<file path="config.mk">
export PLATFORM = ihp-sg13g2
export DESIGN_NAME = fabric_tag_merge
export DESIGN_NICKNAME = d
export VERILOG_FILES = /design/src/rtl/fabric_tag_merge_pkg.sv /design/src/rtl/fabric_tag_merge_arb.sv /design/src/rtl/fabric_tag_merge.sv
export SDC_FILE = /design/constraint.sdc
export NUM_CORES = 1
export LEC_CHECK = 0
export BUFFER_PORTS_ARGS = -buffer_cell sg13g2_buf_1
export CAP_MARGIN = 20
export CORE_UTILIZATION = 52
export CTS_BUF_LIST = sg13g2_buf_4
export CTS_CLUSTER_SIZE = 5
export DETAILED_ROUTE_END_ITERATION = 16
export PLACE_DENSITY_LB_ADDON = 0.1
export SETUP_SLACK_MARGIN = 0.1
export SLEW_MARGIN = 10
export SYNTH_ARGS = -nofsm -noshare
export SYNTH_HDL_FRONTEND = slang
export SYNTH_SLANG_ARGS = --single-unit
</file>
<file path="constraint.sdc">
create_clock -name clk -period 1.4 [get_ports clk]
set_input_delay 0.07 -clock clk [delete_from_list [all_inputs] [get_ports clk]]
set_output_delay 0.07 -clock clk [all_outputs]
set_load 0.05 [all_outputs]
</file>
<file path="src/rtl/fabric_tag_merge_pkg.sv">
// Shared fabric definitions: elaboration error codes and index-width helper.
package fabric_tag_merge_pkg;

  localparam string ERR_NUM_IN     = "COMP_TAG_MERGE_NUM_IN";
  localparam string ERR_DATA_WIDTH = "COMP_TAG_MERGE_DATA_WIDTH";
  localparam string ERR_TAG_WIDTH  = "COMP_TAG_MERGE_TAG_WIDTH";

  // Width of an index into n items; never narrower than one bit.
  function automatic int idx_w(input int n);
    return (n <= 1) ? 1 : $clog2(n);
  endfunction

endpackage

</file>
<file path="src/rtl/fabric_tag_merge_arb.sv">
// Round-robin arbiter: first requester at or after rr_ptr wins; pointer
// moves past the winner only when the grant is actually consumed.
module fabric_rr_arbiter
  import fabric_tag_merge_pkg::*;
#(
  parameter int NUM_IN = 4,
  parameter int IDX_W  = idx_w(NUM_IN)
) (
  input  logic              clk,
  input  logic              rst,
  input  logic [NUM_IN-1:0] req,
  input  logic              advance,
  output logic [NUM_IN-1:0] grant,
  output logic [IDX_W-1:0]  grant_idx
);

  localparam logic [IDX_W:0]   N_EXT = (IDX_W+1)'(NUM_IN);
  localparam logic [IDX_W-1:0] LAST  = IDX_W'(NUM_IN-1);

  logic [IDX_W-1:0] rr_ptr;
  logic [IDX_W:0]   cand;
  logic             found;

  // Wrapping search from rr_ptr; sum stays below 2*NUM_IN so one subtract wraps it.
  always_comb begin
    grant     = '0;
    grant_idx = '0;
    found     = 1'b0;
    cand      = '0;
    for (int k = 0; k < NUM_IN; k++) begin
      cand = {1'b0, rr_ptr} + (IDX_W+1)'(k);
      if (cand >= N_EXT) cand = cand - N_EXT;
      if (!found && req[cand[IDX_W-1:0]]) begin
        found     = 1'b1;
        grant_idx = cand[IDX_W-1:0];
      end
    end
    grant[grant_idx] = found;
  end

  // Pointer advances to the slot after the channel that just transferred.
  always_ff @(posedge clk) begin
    if (rst)          rr_ptr <= '0;
    else if (advance) rr_ptr <= (grant_idx == LAST) ? '0 : grant_idx + 1'b1;
  end

endmodule

</file>
<file path="src/rtl/fabric_tag_merge.sv">
// Merges NUM_IN untagged streams into one tagged stream through a 2-entry
// FIFO; tags come from cfg_data at acceptance time. cfg_err flags duplicates.
module fabric_tag_merge
  import fabric_tag_merge_pkg::*;
#(
  parameter int NUM_IN     = 4,
  parameter int DATA_WIDTH = 32,
  parameter int TAG_WIDTH  = 4
) (
  input  logic                              clk,
  input  logic                              rst,
  input  logic [NUM_IN-1:0]                 in_valid,
  output logic [NUM_IN-1:0]                 in_ready,
  input  logic [NUM_IN*DATA_WIDTH-1:0]      in_data,
  output logic                              out_valid,
  input  logic                              out_ready,
  output logic [DATA_WIDTH+TAG_WIDTH-1:0]   out_data,
  input  logic [NUM_IN*TAG_WIDTH-1:0]       cfg_data,
  output logic                              cfg_err
);

  localparam int CONFIG_WIDTH = NUM_IN*TAG_WIDTH;
  localparam int OUT_W        = DATA_WIDTH+TAG_WIDTH;
  localparam int IW           = idx_w(NUM_IN);

  if (NUM_IN < 2) begin : g_bad_num_in
    $fatal(1, "%s", ERR_NUM_IN);
  end
  if (DATA_WIDTH < 1) begin : g_bad_data_width
    $fatal(1, "%s", ERR_DATA_WIDTH);
  end
  if (TAG_WIDTH < 1 || (TAG_WIDTH < 31 && (2**TAG_WIDTH) < NUM_IN)) begin : g_bad_tag_width
    $fatal(1, "%s", ERR_TAG_WIDTH);
  end

  logic [NUM_IN-1:0][TAG_WIDTH-1:0]  tags;
  logic [NUM_IN-1:0][DATA_WIDTH-1:0] chan;
  logic [NUM_IN-1:0]                 grant;
  logic [IW-1:0]                     grant_idx;
  logic [OUT_W-1:0]                  word;
  logic [1:0][OUT_W-1:0]             mem;
  logic                              wr_ptr, rd_ptr;
  logic [1:0]                        count;
  logic                              space, push, pop, dup;

  assign tags = cfg_data[CONFIG_WIDTH-1:0];
  assign chan = in_data;

  fabric_rr_arbiter #(.NUM_IN(NUM_IN), .IDX_W(IW)) u_arb (
    .clk      (clk),
    .rst      (rst),
    .req      (in_valid),
    .advance  (push),
    .grant    (grant),
    .grant_idx(grant_idx)
  );

  // Ready only for the granted channel with buffer room; a pop in the same
  // cycle does not open a slot, so a full FIFO never sees a push.
  assign space     = (count < 2'd2);
  assign in_ready  = (!rst && space) ? grant : '0;
  assign push      = |(in_valid & in_ready);
  assign pop       = out_valid && out_ready;
  assign word      = {tags[grant_idx], chan[grant_idx]};
  assign out_valid = (count != 2'd0);
  assign out_data  = mem[rd_ptr];

  // FIFO pointers and occupancy; reset drops anything buffered.
  always_ff @(posedge clk) begin
    if (rst) begin
      count  <= '0;
      wr_ptr <= 1'b0;
      rd_ptr <= 1'b0;
    end else begin
      if (push) wr_ptr <= ~wr_ptr;
      if (pop)  rd_ptr <= ~rd_ptr;
      case ({push, pop})
        2'b10:   count <= count + 2'd1;
        2'b01:   count <= count - 2'd1;
        default: count <= count;
      endcase
    end
  end

  // Storage captures the tag as configured in the accepting cycle.
  always_ff @(posedge clk) begin
    if (push) mem[wr_ptr] <= word;
  end

  // Pairwise tag compare across all channels.
  always_comb begin
    dup = 1'b0;
    for (int i = 0; i < NUM_IN; i++)
      for (int j = i + 1; j < NUM_IN; j++)
        if (tags[i] == tags[j]) dup = 1'b1;
  end

  // Duplicate-tag flag, registered; informational only.
  always_ff @(posedge clk) begin
    if (rst) cfg_err <= 1'b0;
    else     cfg_err <= dup;
  end

endmodule

</file>
==> results of run 1 <==
## worst reg2reg max path, stage by stage, from the launching register on
cell             delay (ns)
sg13g2_dfrbpq_2        0.20
sg13g2_mux2_1          0.16
sg13g2_a221oi_1        0.19
sg13g2_buf_4           0.17
sg13g2_buf_16          0.09
sg13g2_buf_16          0.08
sg13g2_mux4_1          0.26
sg13g2_mux2_1          0.12
## power by group
part | internal [mW] | switching, mW
sequential | 4.41 | 0.326
clock | 0.444 | 0.505
combinational | 1.93 | 1.86
total | 6.78 | 2.70
## final timing paths
kind | from | end | depth (start not counted)
setup / recovery | u_arb.rr_ptr[1] | mem[0] | 7
hold reg to reg | mem[19] | mem[19] | 1
setup reg to reg | u_arb.rr_ptr[1] | mem[0] | 7
hold / removal | out_ready | count[0] | 3
## flip-flops by register name, summed over array words and instances, names as in the netlist
signal,cells
u_arb.rr_ptr,2
count,2
rd_ptr,1
cfg_err,1
wr_ptr,1
mem,72
## cell usage in the layout (no fill, tap or decap), types with 2 or more instances in the layout
cell type	n
sg13g2_mux2_1	110
sg13g2_nor2_1	8
sg13g2_xor2_1	25
sg13g2_a21oi_1	6
sg13g2_xnor2_1	2
sg13g2_buf_8	21
sg13g2_buf_1	197
sg13g2_nand2b_1	2
sg13g2_nand2_2	2
sg13g2_buf_16	6
sg13g2_tiehi	79
sg13g2_nor3_2	2
sg13g2_o21ai_1	4
sg13g2_nor4_1	7
sg13g2_buf_4	24
sg13g2_inv_1	4
sg13g2_mux4_1	36
sg13g2_nand2_1	2
sg13g2_dfrbpq_1	77
sg13g2_nor2_2	2
sg13g2_nor4_2	2
sg13g2_buf_2	15
sg13g2_dfrbpq_2	2
## final cells by class
type,instances,area (µm²),share of cell area
Tie cell,79,573.4,0.05031
Inverter,5,34.47,0.003025
Clock buffer,17,246.8,0.02165
Clock inverter,1,5.443,0.0004776
Sequential cell,79,3874,0.3399
Multi-Input combinational cell,218,4228,0.3710
Timing Repair Buffer,246,2435,0.2137
## what timing repair did
item / in CTS / in global routing
setup endpoints to repair: 94 / 91
setup buffers: 14 / 2
hold endpoints to repair: 0 / 0
gates resized for setup: 31 / 14
pin swaps: 4 / 5
## logic make-up after synthesis
| group | after synthesis | synth area share |
|---|---|---|
| multiplexers | 146 | 0.3957 |
| XOR/XNOR | 27 | 0.04605 |
| AND/OR/NAND/NOR | 33 | 0.03709 |
| buffers and inverters | 28 | 0.05223 |
| other | 1 | 0.0008527 |
| flip-flops | 79 | 0.4547 |
| AO/OA/AOI/OAI | 12 | 0.01343 |
## layer usage
metal,track usage,part of all wire
Metal5,0,0
Metal4,0,0.016
Metal3,0.1417,0.42
Metal2,0.2304,0.56
## metrics by stage
| stage | hold WS [ns] | power [mW] | area [µm²] | util | instances |
|---|---|---|---|---|---|
| floorplan | 0.2080 | 7.471 | 9088 | - | 404 |
| global placement | 0.3074 | 8.224 | 10700 | 0.6744 | 611 |
| detailed placement | 0.3094 | 8.317 | 10700 | 0.6744 | 611 |
| CTS | 0.04959 | 9.470 | 11310 | 0.7126 | 643 |
| global route | 0.07317 | 9.909 | 11400 | 0.7182 | 645 |
| finish | 0.07274 | 9.473 | 11400 | 0.7182 | 645 |
==> results_tabular.tex, run 1 <==
\begin{tabular}{lr}
\hline
Metric & Value \\
\hline
\multicolumn{2}{l}{\textbf{Synthesis}} \\
Most used DFF post-synth & sg13g2\_dfrbpq\_1 \\
Sequential-to-total area share from yosys stat & 0.4547 \\
Mapped Area & 0.008511 mm² \\
Avg Inst Size Synth & 26.11 µm² \\
Top cell type's share of synthesized area & 0.4547 \\
Number of warning messages in the yosys log & 1 \\
Synthesized flop and latch total & 79 \\
Dominant cell by count in the synthesized netlist & sg13g2\_mux2\_1 \\
Synth top area cells & sg13g2\_dfrbpq\_1, sg13g2\_mux2\_1, sg13g2\_mux4\_1 \\
Cell type with the largest total area after synthesis & sg13g2\_dfrbpq\_1 \\
Commonest cells in the netlist & sg13g2\_mux2\_1, sg13g2\_dfrbpq\_1, sg13g2\_mux4\_1, sg13g2\_xor2\_1 \\
Mapped Cells & 326 \\
Count of different cell masters after synthesis & 28 \\
\multicolumn{2}{l}{\textbf{Drt}} \\
Wire length on Metal2 & 10070 µm \\
Detailed Routing Iterations Pass 1 & 4 \\
Routed wire length on Metal3 & 7559 µm \\
1st-iter DRT viols & 121 \\
Residual antenna-violating net count after detailed routing & 0 \\
Total via count in the routed design & 3474 \\
Metal4 wire len & 290 µm \\
Routed wirelength normalized by instance count & 27.78 µm \\
Post-route DRC & 0 \\
Routed wire length & 17920 µm \\
Detailed-route vias per instance & 5.386 \\
\multicolumn{2}{l}{\textbf{Finish}} \\
Area growth from synthesis to final layout & 33.89\% \\
Final-layout fill cell count & 723 \\
Nets@finish & 797 \\
Share of cells above drive strength 1 & 0.1225 \\
Antenna fix cells & 0 \\
\multicolumn{2}{l}{\textbf{Setup path}} \\
Setup slack, reg-to-reg & 0.01 ns \\
Endpoint arrival time on the critical path & 1.56 ns \\
Crit Path Class & reg -> reg \\
Category of the worst setup path capture point & register \\
Critical-path top delay cell & sg13g2\_mux4\_1 \\
Setup crit start kind & register \\
Delay-heaviest family, CP & multiplexers \\
Combined buffer and inverter count along the critical path & 3 \\
Cell Chain, Critical Path & mux2\_1 -> a221oi\_1 -> buf\_4 -> buf\_16 -> buf\_16 -> mux4\_1 -> mux2\_1 \\
Critical path data required time & 1.57 ns \\
Biggest cell delay along the critical path & 0.25 ns \\
Maximum fanout along the worst path & 8 \\
\multicolumn{2}{l}{\textbf{Die}} \\
Number of cell rows & 33 \\
Die extent in x & 162.9 µm \\
Die span in y & 162.9 µm \\
TAP cells & 0 \\
Total core area & 0.01587 mm² \\
Area of the die & 0.02655 mm² \\
Initial standard-cell utilization of the core & 0.5364 \\
I/O pin count & 193 \\
\multicolumn{2}{l}{\textbf{Placement}} \\
Pre-CTS WS & -0.02116 ns \\
HPWL after detailed placement & 14830 µm \\
Routability congestion estimate from global placement & 0.5775 \\
IO Port Bufs & 192 \\
\multicolumn{2}{l}{\textbf{GRT}} \\
Largest net degree at the start of global routing & 17 \\
Sum of overflow across all layers after global routing & 0 \\
Antenna violations before repair & 0 \\
First-pass GRT wire length & 26750 µm \\
Overall global routing resource usage & 0.09060 \\
Vias in the first global route & 3907 \\
\multicolumn{2}{l}{\textbf{Clock tree}} \\
Number of sinks driven by the clock tree & 79 \\
TritonCTS clock tree & done \\
CTS HTree Levels & 4 \\
Number of buffers on the longest clock path & 2 \\
Cell at the root of the clock tree & sg13g2\_buf\_4 \\
Number of buffers added by the clock tree synthesis step & 17 \\
CTS clk-pin slew, worst paths & 0.04 ns \\
Clock Latency Late Sink & 0.28 ns \\
Hold buffer count at CTS & 0 \\
\multicolumn{2}{l}{\textbf{Timing}} \\
Number of pins exceeding their max-slew limit in the final report & 0 \\
Worst Skew & 0.005319 ns \\
Max\_slew headroom & 0.8227 \\
Final critical delay including setup and external delays & 1.388 ns \\
Finish-stage setup viols & 0 \\
Part of the cycle the worst path needs & 0.9915 \\
Fmax & 720.4 MHz \\
Actual slew at the worst max-slew pin & 0.4446 ns \\
Post-Route Setup TNS & 0 ns \\
Hold Fails Final Rpt & 0 \\
RSZ-0062 raised after global routing & true \\
Max-fanout violation count & 1 \\
Setup slack after layout & 0.01195 ns \\
\multicolumn{2}{l}{\textbf{Outcome}} \\
Failing checks & max-fanout violations \\
Run status & complete, but fails checks \\
\multicolumn{2}{l}{\textbf{Power}} \\
Pwr/cell area & 831.2 mW/mm² \\
Static Leakage & 359.5 nW \\
Maximum VDD drop & 10520 µV \\
\multicolumn{2}{l}{\textbf{Job}} \\
Max-cap viol count & 0 \\
\multicolumn{2}{l}{\textbf{Hold path}} \\
Kind of path behind the tightest hold check & in -> reg \\
\hline
\end{tabular}
Power figures use the tool's default switching activity.
==> run 2, diff against run 1 <==
--- a/config.mk
+++ b/config.mk
@@ -6,12 +6,12 @@
 export NUM_CORES = 1
 export LEC_CHECK = 0
 export BUFFER_PORTS_ARGS = -buffer_cell sg13g2_buf_1
-export CAP_MARGIN = 20
 export CORE_UTILIZATION = 52
 export CTS_BUF_LIST = sg13g2_buf_4
 export CTS_CLUSTER_SIZE = 5
 export DETAILED_ROUTE_END_ITERATION = 16
 export PLACE_DENSITY_LB_ADDON = 0.1
+export RECOVER_POWER = 50
 export SETUP_SLACK_MARGIN = 0.1
 export SLEW_MARGIN = 10
 export SYNTH_ARGS = -nofsm -noshare
==> results_tabular.tex, run 2 (synthesized netlist as in run 1, its figures left out) <==
\begin{tabular}{lr}
\hline
Metric & Value \\
\hline
\multicolumn{2}{l}{\textbf{Placement}} \\
HPWL after detailed placement & 14830 µm (unchanged) \\
Placed cell areas & 0.01070 mm² (unchanged) \\
Pre-CTS WS & -0.02116 ns (unchanged) \\
IO Port Bufs & 192 (unchanged) \\
Routability congestion estimate from global placement & 0.5775 (unchanged) \\
\multicolumn{2}{l}{\textbf{Outcome}} \\
Failing checks & max-fanout violations \\
Run status & complete, but fails checks \\
\multicolumn{2}{l}{\textbf{GRT}} \\
Sum of overflow across all layers after global routing & 0 (unchanged) \\
Antenna violations before repair & 0 (unchanged) \\
Vias in the first global route & 3907 (unchanged) \\
Largest net degree at the start of global routing & 17 (unchanged) \\
Overall global routing resource usage & 0.09060 (unchanged) \\
First-pass GRT wire length & 26750 µm (unchanged) \\
\multicolumn{2}{l}{\textbf{Clock tree}} \\
Number of buffers on the longest clock path & 2 (unchanged) \\
CTS clk-pin slew, worst paths & 0.04 ns (about the same) \\
Clock Latency Late Sink & 0.28 ns (about the same) \\
Number of buffers added by the clock tree synthesis step & 17 (unchanged) \\
Hold buffer count at CTS & 0 (unchanged) \\
CTS HTree Levels & 4 (unchanged) \\
TritonCTS clock tree & done \\
Number of sinks driven by the clock tree & 79 (unchanged) \\
Cell at the root of the clock tree & sg13g2\_buf\_4 \\
\multicolumn{2}{l}{\textbf{Power}} \\
Static Leakage & 359.8 nW (about the same) \\
Pwr/cell area & 830.5 mW/mm² (about the same) \\
PnR Total Power & 9.443 mW (-0.31\%) \\
Maximum VDD drop & 10520 µV (about the same) \\
\multicolumn{2}{l}{\textbf{Finish}} \\
Share of cells above drive strength 1 & 0.1178 (-0.004651) \\
Largest Register & mem \\
Area of all placed cells without fillers & 0.01137 mm² (-0.22\%) \\
Biggest regs & mem x72, count x2, u\_arb.rr\_ptr x2 \\
Most used cells in the layout excluding fill and tap cells & sg13g2\_buf\_1, sg13g2\_mux2\_1, sg13g2\_tiehi \\
Multi-input logic area & 0.004228 mm² (unchanged) \\
Number of flip-flops under the largest register name & 72 (unchanged) \\
Final-layout fill cell count & 727 (+0.55\%) \\
Most frequent standard cell in the layout excluding fill and tap cells & sg13g2\_buf\_1 \\
Nets@finish & 797 (unchanged) \\
Antenna fix cells & 0 (unchanged) \\
Sequential cell area in the final layout & 0.003872 mm² (about the same) \\
Area growth from synthesis to final layout & 33.60\% \\
\multicolumn{2}{l}{\textbf{Timing}} \\
Max\_slew headroom & 0.8237 (+0.001051) \\
RSZ-0062 raised after global routing & true \\
Part of the cycle the worst path needs & 0.9918 (about the same) \\
Post-Route Setup TNS & 0 ns (unchanged) \\
Finish-stage setup viols & 0 (unchanged) \\
Fmax & 720.2 MHz (about the same) \\
Actual slew at the worst max-slew pin & 0.4420 ns (-0.002636 ns) \\
Worst Skew & 0.005281 ns (-0.00003785 ns) \\
Number of pins exceeding their max-slew limit in the final report & 0 (unchanged) \\
Final critical delay including setup and external delays & 1.388 ns (+0.0004213 ns) \\
Setup slack after layout & 0.01153 ns (-0.0004213 ns) \\
Hold Fails Final Rpt & 0 (unchanged) \\
Hold WS & 0.07275 ns (+0.000006300 ns) \\
Max-fanout violation count & 1 (unchanged) \\
\multicolumn{2}{l}{\textbf{Setup path}} \\
Reg-to-Reg End & mem[0] \\
Critical path data required time & 1.57 ns (about the same) \\
Setup slack, reg-to-reg & 0.01 ns (about the same) \\
Maximum fanout along the worst path & 8 (unchanged) \\
Endpoint arrival time on the critical path & 1.56 ns (about the same) \\
R2R cell count & 7 (unchanged) \\
Category of the worst setup path capture point & register \\
FF-to-FF Start & u\_arb.rr\_ptr[1] \\
Crit Path Class & reg -> reg \\
Setup crit start kind & register \\
\multicolumn{2}{l}{\textbf{Drt}} \\
Detailed-route vias per instance & 5.378 (-0.14\%) \\
Detailed Routing Iterations Pass 1 & 4 (unchanged) \\
Routed wire length on Metal3 & 7554 µm (about the same) \\
Residual antenna-violating net count after detailed routing & 0 (unchanged) \\
Metal4 wire len & 298 µm (+2.8\%) \\
Post-route DRC & 0 (unchanged) \\
Routed wirelength normalized by instance count & 27.79 µm (about the same) \\
Wire length on Metal2 & 10070 µm (about the same) \\
Routed wire length & 17920 µm (about the same) \\
1st-iter DRT viols & 115 (-5.0\%) \\
Total via count in the routed design & 3469 (-0.14\%) \\
\multicolumn{2}{l}{\textbf{Die}} \\
Total core area & 0.01587 mm² (unchanged) \\
Die span in y & 162.9 µm (unchanged) \\
Initial standard-cell utilization of the core & 0.5364 (unchanged) \\
I/O pin count & 193 (unchanged) \\
Area of the die & 0.02655 mm² (unchanged) \\
TAP cells & 0 (unchanged) \\
Die extent in x & 162.9 µm (unchanged) \\
Number of cell rows & 33 (unchanged) \\
\multicolumn{2}{l}{\textbf{Hold path}} \\
Worst hold path endpoint & count[0] \\
Kind of path behind the tightest hold check & in -> reg \\
Hold Crit Start & out\_ready \\
Instance count along the most critical hold path & 3 (unchanged) \\
\multicolumn{2}{l}{\textbf{Job}} \\
Max-cap viol count & 0 (unchanged) \\
\hline
\end{tabular}
==> run 2: changes by cell type in the layout (fill, tap and decap cells not counted) <==
| cell | delta |
|---|---|
| sg13g2_buf_8 | -1 |
| sg13g2_dfrbpq_2 | -1 |
| sg13g2_buf_4 | -1 |
| sg13g2_buf_1 | +2 |
| sg13g2_dfrbpq_1 | +1 |
==> run 2: cell type report <==
cell class | count | share of cell area
multi-input combinational | 218 | 0.3718
sequential | 79 | 0.3405
timing repair buffer | 246 | 0.2121
tie | 79 | 0.05042
clock buffer | 17 | 0.02170
inverter | 5 | 0.003032
clock inverter | 1 | 0.0004787
==> run 2: report_power, final <==
group          internal [mW]  switching [mW]
sequential              4.41           0.327
combinational           1.90            1.86
clock                  0.444           0.505
total                   6.75            2.69
==> run 2: worst max-delay path by stage <==
stage,cells past startpoint,slack (ns),startpoint,endpoint
5_1_grt,7,-0.08,u_arb.rr_ptr[1],in_ready[1]
3_3_place_gp,6,0.02,u_arb.rr_ptr[1],mem[42]
2_1_floorplan,6,0.14,u_arb.rr_ptr[1],in_ready[1]
3_5_place_dp,7,-0.02,u_arb.rr_ptr[1],mem[6]
6_report,7,0.01,u_arb.rr_ptr[1],mem[0]
4_1_cts,7,0.01,u_arb.rr_ptr[1],in_ready[3]
==> run 2: layer usage <==
metal | up-vias | GRT usage | share of wire
Metal5 | - | 0 | 0
Metal4 | 0 | 0 | 0.017
Metal3 | 40 | 0.1417 | 0.42
Metal2 | 1536 | 0.2304 | 0.56
Metal1 | 1893 | - | -
==> run 2: metrics by stage <==
step | std cells | util
after floorplan | 404 | -
after global placement | 611 | 0.6744
after detailed placement | 611 | 0.6744
after CTS | 643 | 0.7126
after global routing | 645 | 0.7166
final | 645 | 0.7166
==> run 2: timing repair <==
action	in CTS	in global routing
setup buffers	14	2
resized for setup	31	14
pin swaps	4	5
endpoints found under the setup margin	94	91
==> run 2: worst max-delay path, cell delays in order, from the launching register on <==
cell             delay (ns)
sg13g2_dfrbpq_2        0.20
sg13g2_mux2_1          0.16
sg13g2_a221oi_1        0.19
sg13g2_buf_4           0.17
sg13g2_buf_16          0.09
sg13g2_buf_16          0.08
sg13g2_mux4_1          0.25
sg13g2_mux2_1          0.12
==> run 3, diff against run 2 <==
--- a/config.mk
+++ b/config.mk
@@ -6,6 +6,7 @@
 export NUM_CORES = 1
 export LEC_CHECK = 0
 export BUFFER_PORTS_ARGS = -buffer_cell sg13g2_buf_1
+export CORE_MARGIN = 20
 export CORE_UTILIZATION = 52
 export CTS_BUF_LIST = sg13g2_buf_4
 export CTS_CLUSTER_SIZE = 5
==> results_tabular.tex, run 3 (synthesized netlist as in run 1, its figures left out) <==
\begin{tabular}{lr}
\hline
Metric & Value \\
\hline
\multicolumn{2}{l}{\textbf{Outcome}} \\
Run status & complete, but fails checks \\
Failing checks & max-fanout violations \\
\multicolumn{2}{l}{\textbf{GRT}} \\
Largest net degree at the start of global routing & 17 (unchanged) \\
First-pass GRT wire length & 27600 µm (+3.2\%) \\
Antenna violations before repair & 0 (unchanged) \\
Overall global routing resource usage & 0.08695 (-0.003654) \\
Sum of overflow across all layers after global routing & 0 (unchanged) \\
Vias in the first global route & 3882 (-0.64\%) \\
\multicolumn{2}{l}{\textbf{Setup path}} \\
Critical-path top delay cell & sg13g2\_dfrbpq\_2 \\
Combined buffer and inverter count along the critical path & 5 (+2) \\
Endpoint arrival time on the critical path & 1.30 ns (-0.26 ns) \\
Maximum fanout along the worst path & 6 (-2) \\
Cell with the most instances on the worst path & sg13g2\_buf\_8 \\
Cell Chain, Critical Path & buf\_2 -> nand2\_1 -> nand3\_1 -> a21oi\_2 -> buf\_8 -> buf\_8 -> inv\_2 -> nor4\_2 -> buf\_8 \\
Category of the worst setup path capture point & output pin \\
Biggest cell delay along the critical path & 0.19 ns (-0.06 ns) \\
Setup crit start kind & register \\
Delay-heaviest family, CP & buffers and inverters \\
Crit Path Class & reg -> out \\
Critical path data required time & 1.33 ns (-0.24 ns) \\
\multicolumn{2}{l}{\textbf{Clock tree}} \\
Clock Latency Late Sink & 0.28 ns (about the same) \\
TritonCTS clock tree & done \\
Cell at the root of the clock tree & sg13g2\_buf\_4 \\
Number of buffers added by the clock tree synthesis step & 17 (unchanged) \\
Number of sinks driven by the clock tree & 79 (unchanged) \\
CTS clk-pin slew, worst paths & 0.04 ns (about the same) \\
CTS HTree Levels & 4 (unchanged) \\
Number of buffers on the longest clock path & 2 (unchanged) \\
\multicolumn{2}{l}{\textbf{Placement}} \\
Total instance count after detailed placement & 610 (-0.16\%) \\
Routability congestion estimate from global placement & 0.5703 (-1.2\%) \\
IO Port Bufs & 192 (unchanged) \\
HPWL after detailed placement & 15210 µm (+2.6\%) \\
\multicolumn{2}{l}{\textbf{Die}} \\
Total core area & 0.01593 mm² (+0.38\%) \\
I/O pin count & 193 (unchanged) \\
TAP cells & 0 (unchanged) \\
Area of the die & 0.02820 mm² (+6.2\%) \\
Die span in y & 167.9 µm (+3.1\%) \\
Initial standard-cell utilization of the core & 0.5344 (-0.002017) \\
Number of cell rows & 33 (unchanged) \\
Die extent in x & 167.9 µm (+3.1\%) \\
\multicolumn{2}{l}{\textbf{Drt}} \\
Routed wire length & 18260 µm (+1.9\%) \\
Detailed-route vias per instance & 5.280 (-1.8\%) \\
Post-route DRC & 0 (unchanged) \\
1st-iter DRT viols & 118 (+2.6\%) \\
Residual antenna-violating net count after detailed routing & 0 (unchanged) \\
Detailed Routing Iterations Pass 1 & 4 (unchanged) \\
Routed wirelength normalized by instance count & 28.40 µm (+2.2\%) \\
Total via count in the routed design & 3395 (-2.1\%) \\
\multicolumn{2}{l}{\textbf{Timing}} \\
Fmax & 729.1 MHz (+1.2\%) \\
RSZ-0062 raised after global routing & true \\
Max\_slew headroom & 0.8949 (+0.07117) \\
Part of the cycle the worst path needs & 0.9797 (-0.01206) \\
Worst Skew & 0.003683 ns (-0.001598 ns) \\
Max-fanout violation count & 1 (unchanged) \\
Hold Fails Final Rpt & 0 (unchanged) \\
Post-Route Setup TNS & 0 ns (unchanged) \\
Actual slew at the worst max-slew pin & 0.2636 ns (-0.1784 ns) \\
Number of pins exceeding their max-slew limit in the final report & 0 (unchanged) \\
Hold WS & 0.07652 ns (+0.003777 ns) \\
Final critical delay including setup and external delays & 1.372 ns (-0.01688 ns) \\
Finish-stage setup viols & 0 (unchanged) \\
\multicolumn{2}{l}{\textbf{Power}} \\
Pwr/cell area & 834.4 mW/mm² (+0.46\%) \\
Maximum VDD drop & 7848 µV (-25\%) \\
Static Leakage & 375.3 nW (+4.3\%) \\
PnR Total Power & 9.431 mW (-0.13\%) \\
\multicolumn{2}{l}{\textbf{Finish}} \\
Nets@finish & 795 (-0.25\%) \\
Biggest regs & mem x72, count x2, u\_arb.rr\_ptr x2 \\
Most frequent standard cell in the layout excluding fill and tap cells & sg13g2\_buf\_1 \\
Area growth from synthesis to final layout & 32.81\% \\
Largest Register & mem \\
Share of cells above drive strength 1 & 0.1104 (-0.007410) \\
Number of flip-flops under the largest register name & 72 (unchanged) \\
Antenna fix cells & 0 (unchanged) \\
Final core area utilization & 0.7097 (-0.006909) \\
Most used cells in the layout excluding fill and tap cells & sg13g2\_buf\_1, sg13g2\_mux2\_1, sg13g2\_tiehi \\
Post-layout instance count excluding filler cells & 643 (-0.31\%) \\
\multicolumn{2}{l}{\textbf{Job}} \\
Max-cap viol count & 0 (unchanged) \\
\multicolumn{2}{l}{\textbf{Hold path}} \\
Kind of path behind the tightest hold check & in -> reg \\
\hline
\end{tabular}
run 3: timing repair:
item,in CTS,in global routing
setup buffers,9,6
hold buffers,0,0
endpoints found under the setup margin,93,101
pin swaps,5,4
gates resized for setup,27,10
run 3: where the power goes:
part / internal [mW] / switching [mW]
Combinational: 1.88 / 1.87
Clock: 0.444 / 0.496
Sequential: 4.41 / 0.335
run 3: worst register-to-register path: cells and delay by family, from the launching register on:
kind | cells | stage delay (ns)
buffers and inverters | 4 | 0.43
AO/OA/AOI/OAI | 2 | 0.25
flip-flops | 1 | 0.19
multiplexers | 2 | 0.37
run 3: metrics by stage:
stage / area (µm²) / setup WS [ns]
after floorplan: 9088 / 0.1368
after global placement: 10580 / 0.02904
after detailed placement: 10580 / -0.01948
after CTS: 11180 / 0.008327
after global routing: 11300 / -0.09564
final: 11300 / 0.02841
run 3: final cells by class:
| cell class | instances | area [µm²] |
|---|---|---|
| tie cells | 79 | 573.4 |
| clock buffers | 17 | 246.8 |
| multi-input cells | 218 | 4224 |
| clock inverters | 1 | 5.443 |
| fillers | 696 | 4623 |
| flip-flops and latches | 79 | 3874 |
| inverters | 5 | 30.84 |
| repair buffers | 244 | 2350 |
run 3: layer usage:
metal   GRT usage  vias to the layer above  routed length (µm)
Metal1          -                     1889                   -
Metal2     0.2292                     1490               10670
Metal3     0.1305                       16                7517
Metal4          0                        0                  76
Metal5          0                        -                   0
run 3: path summary, 6_finish.rpt:
path                                 startpoint          end  slack [ns]  cells after the start
worst min register to register          mem[30]      mem[30]        0.32                      1
worst max-delay path            u_arb.rr_ptr[1]  in_ready[2]        0.03                      9
worst max register to register  u_arb.rr_ptr[1]       mem[0]        0.05                      8
worst min-delay path                  out_ready     count[1]        0.08                      3
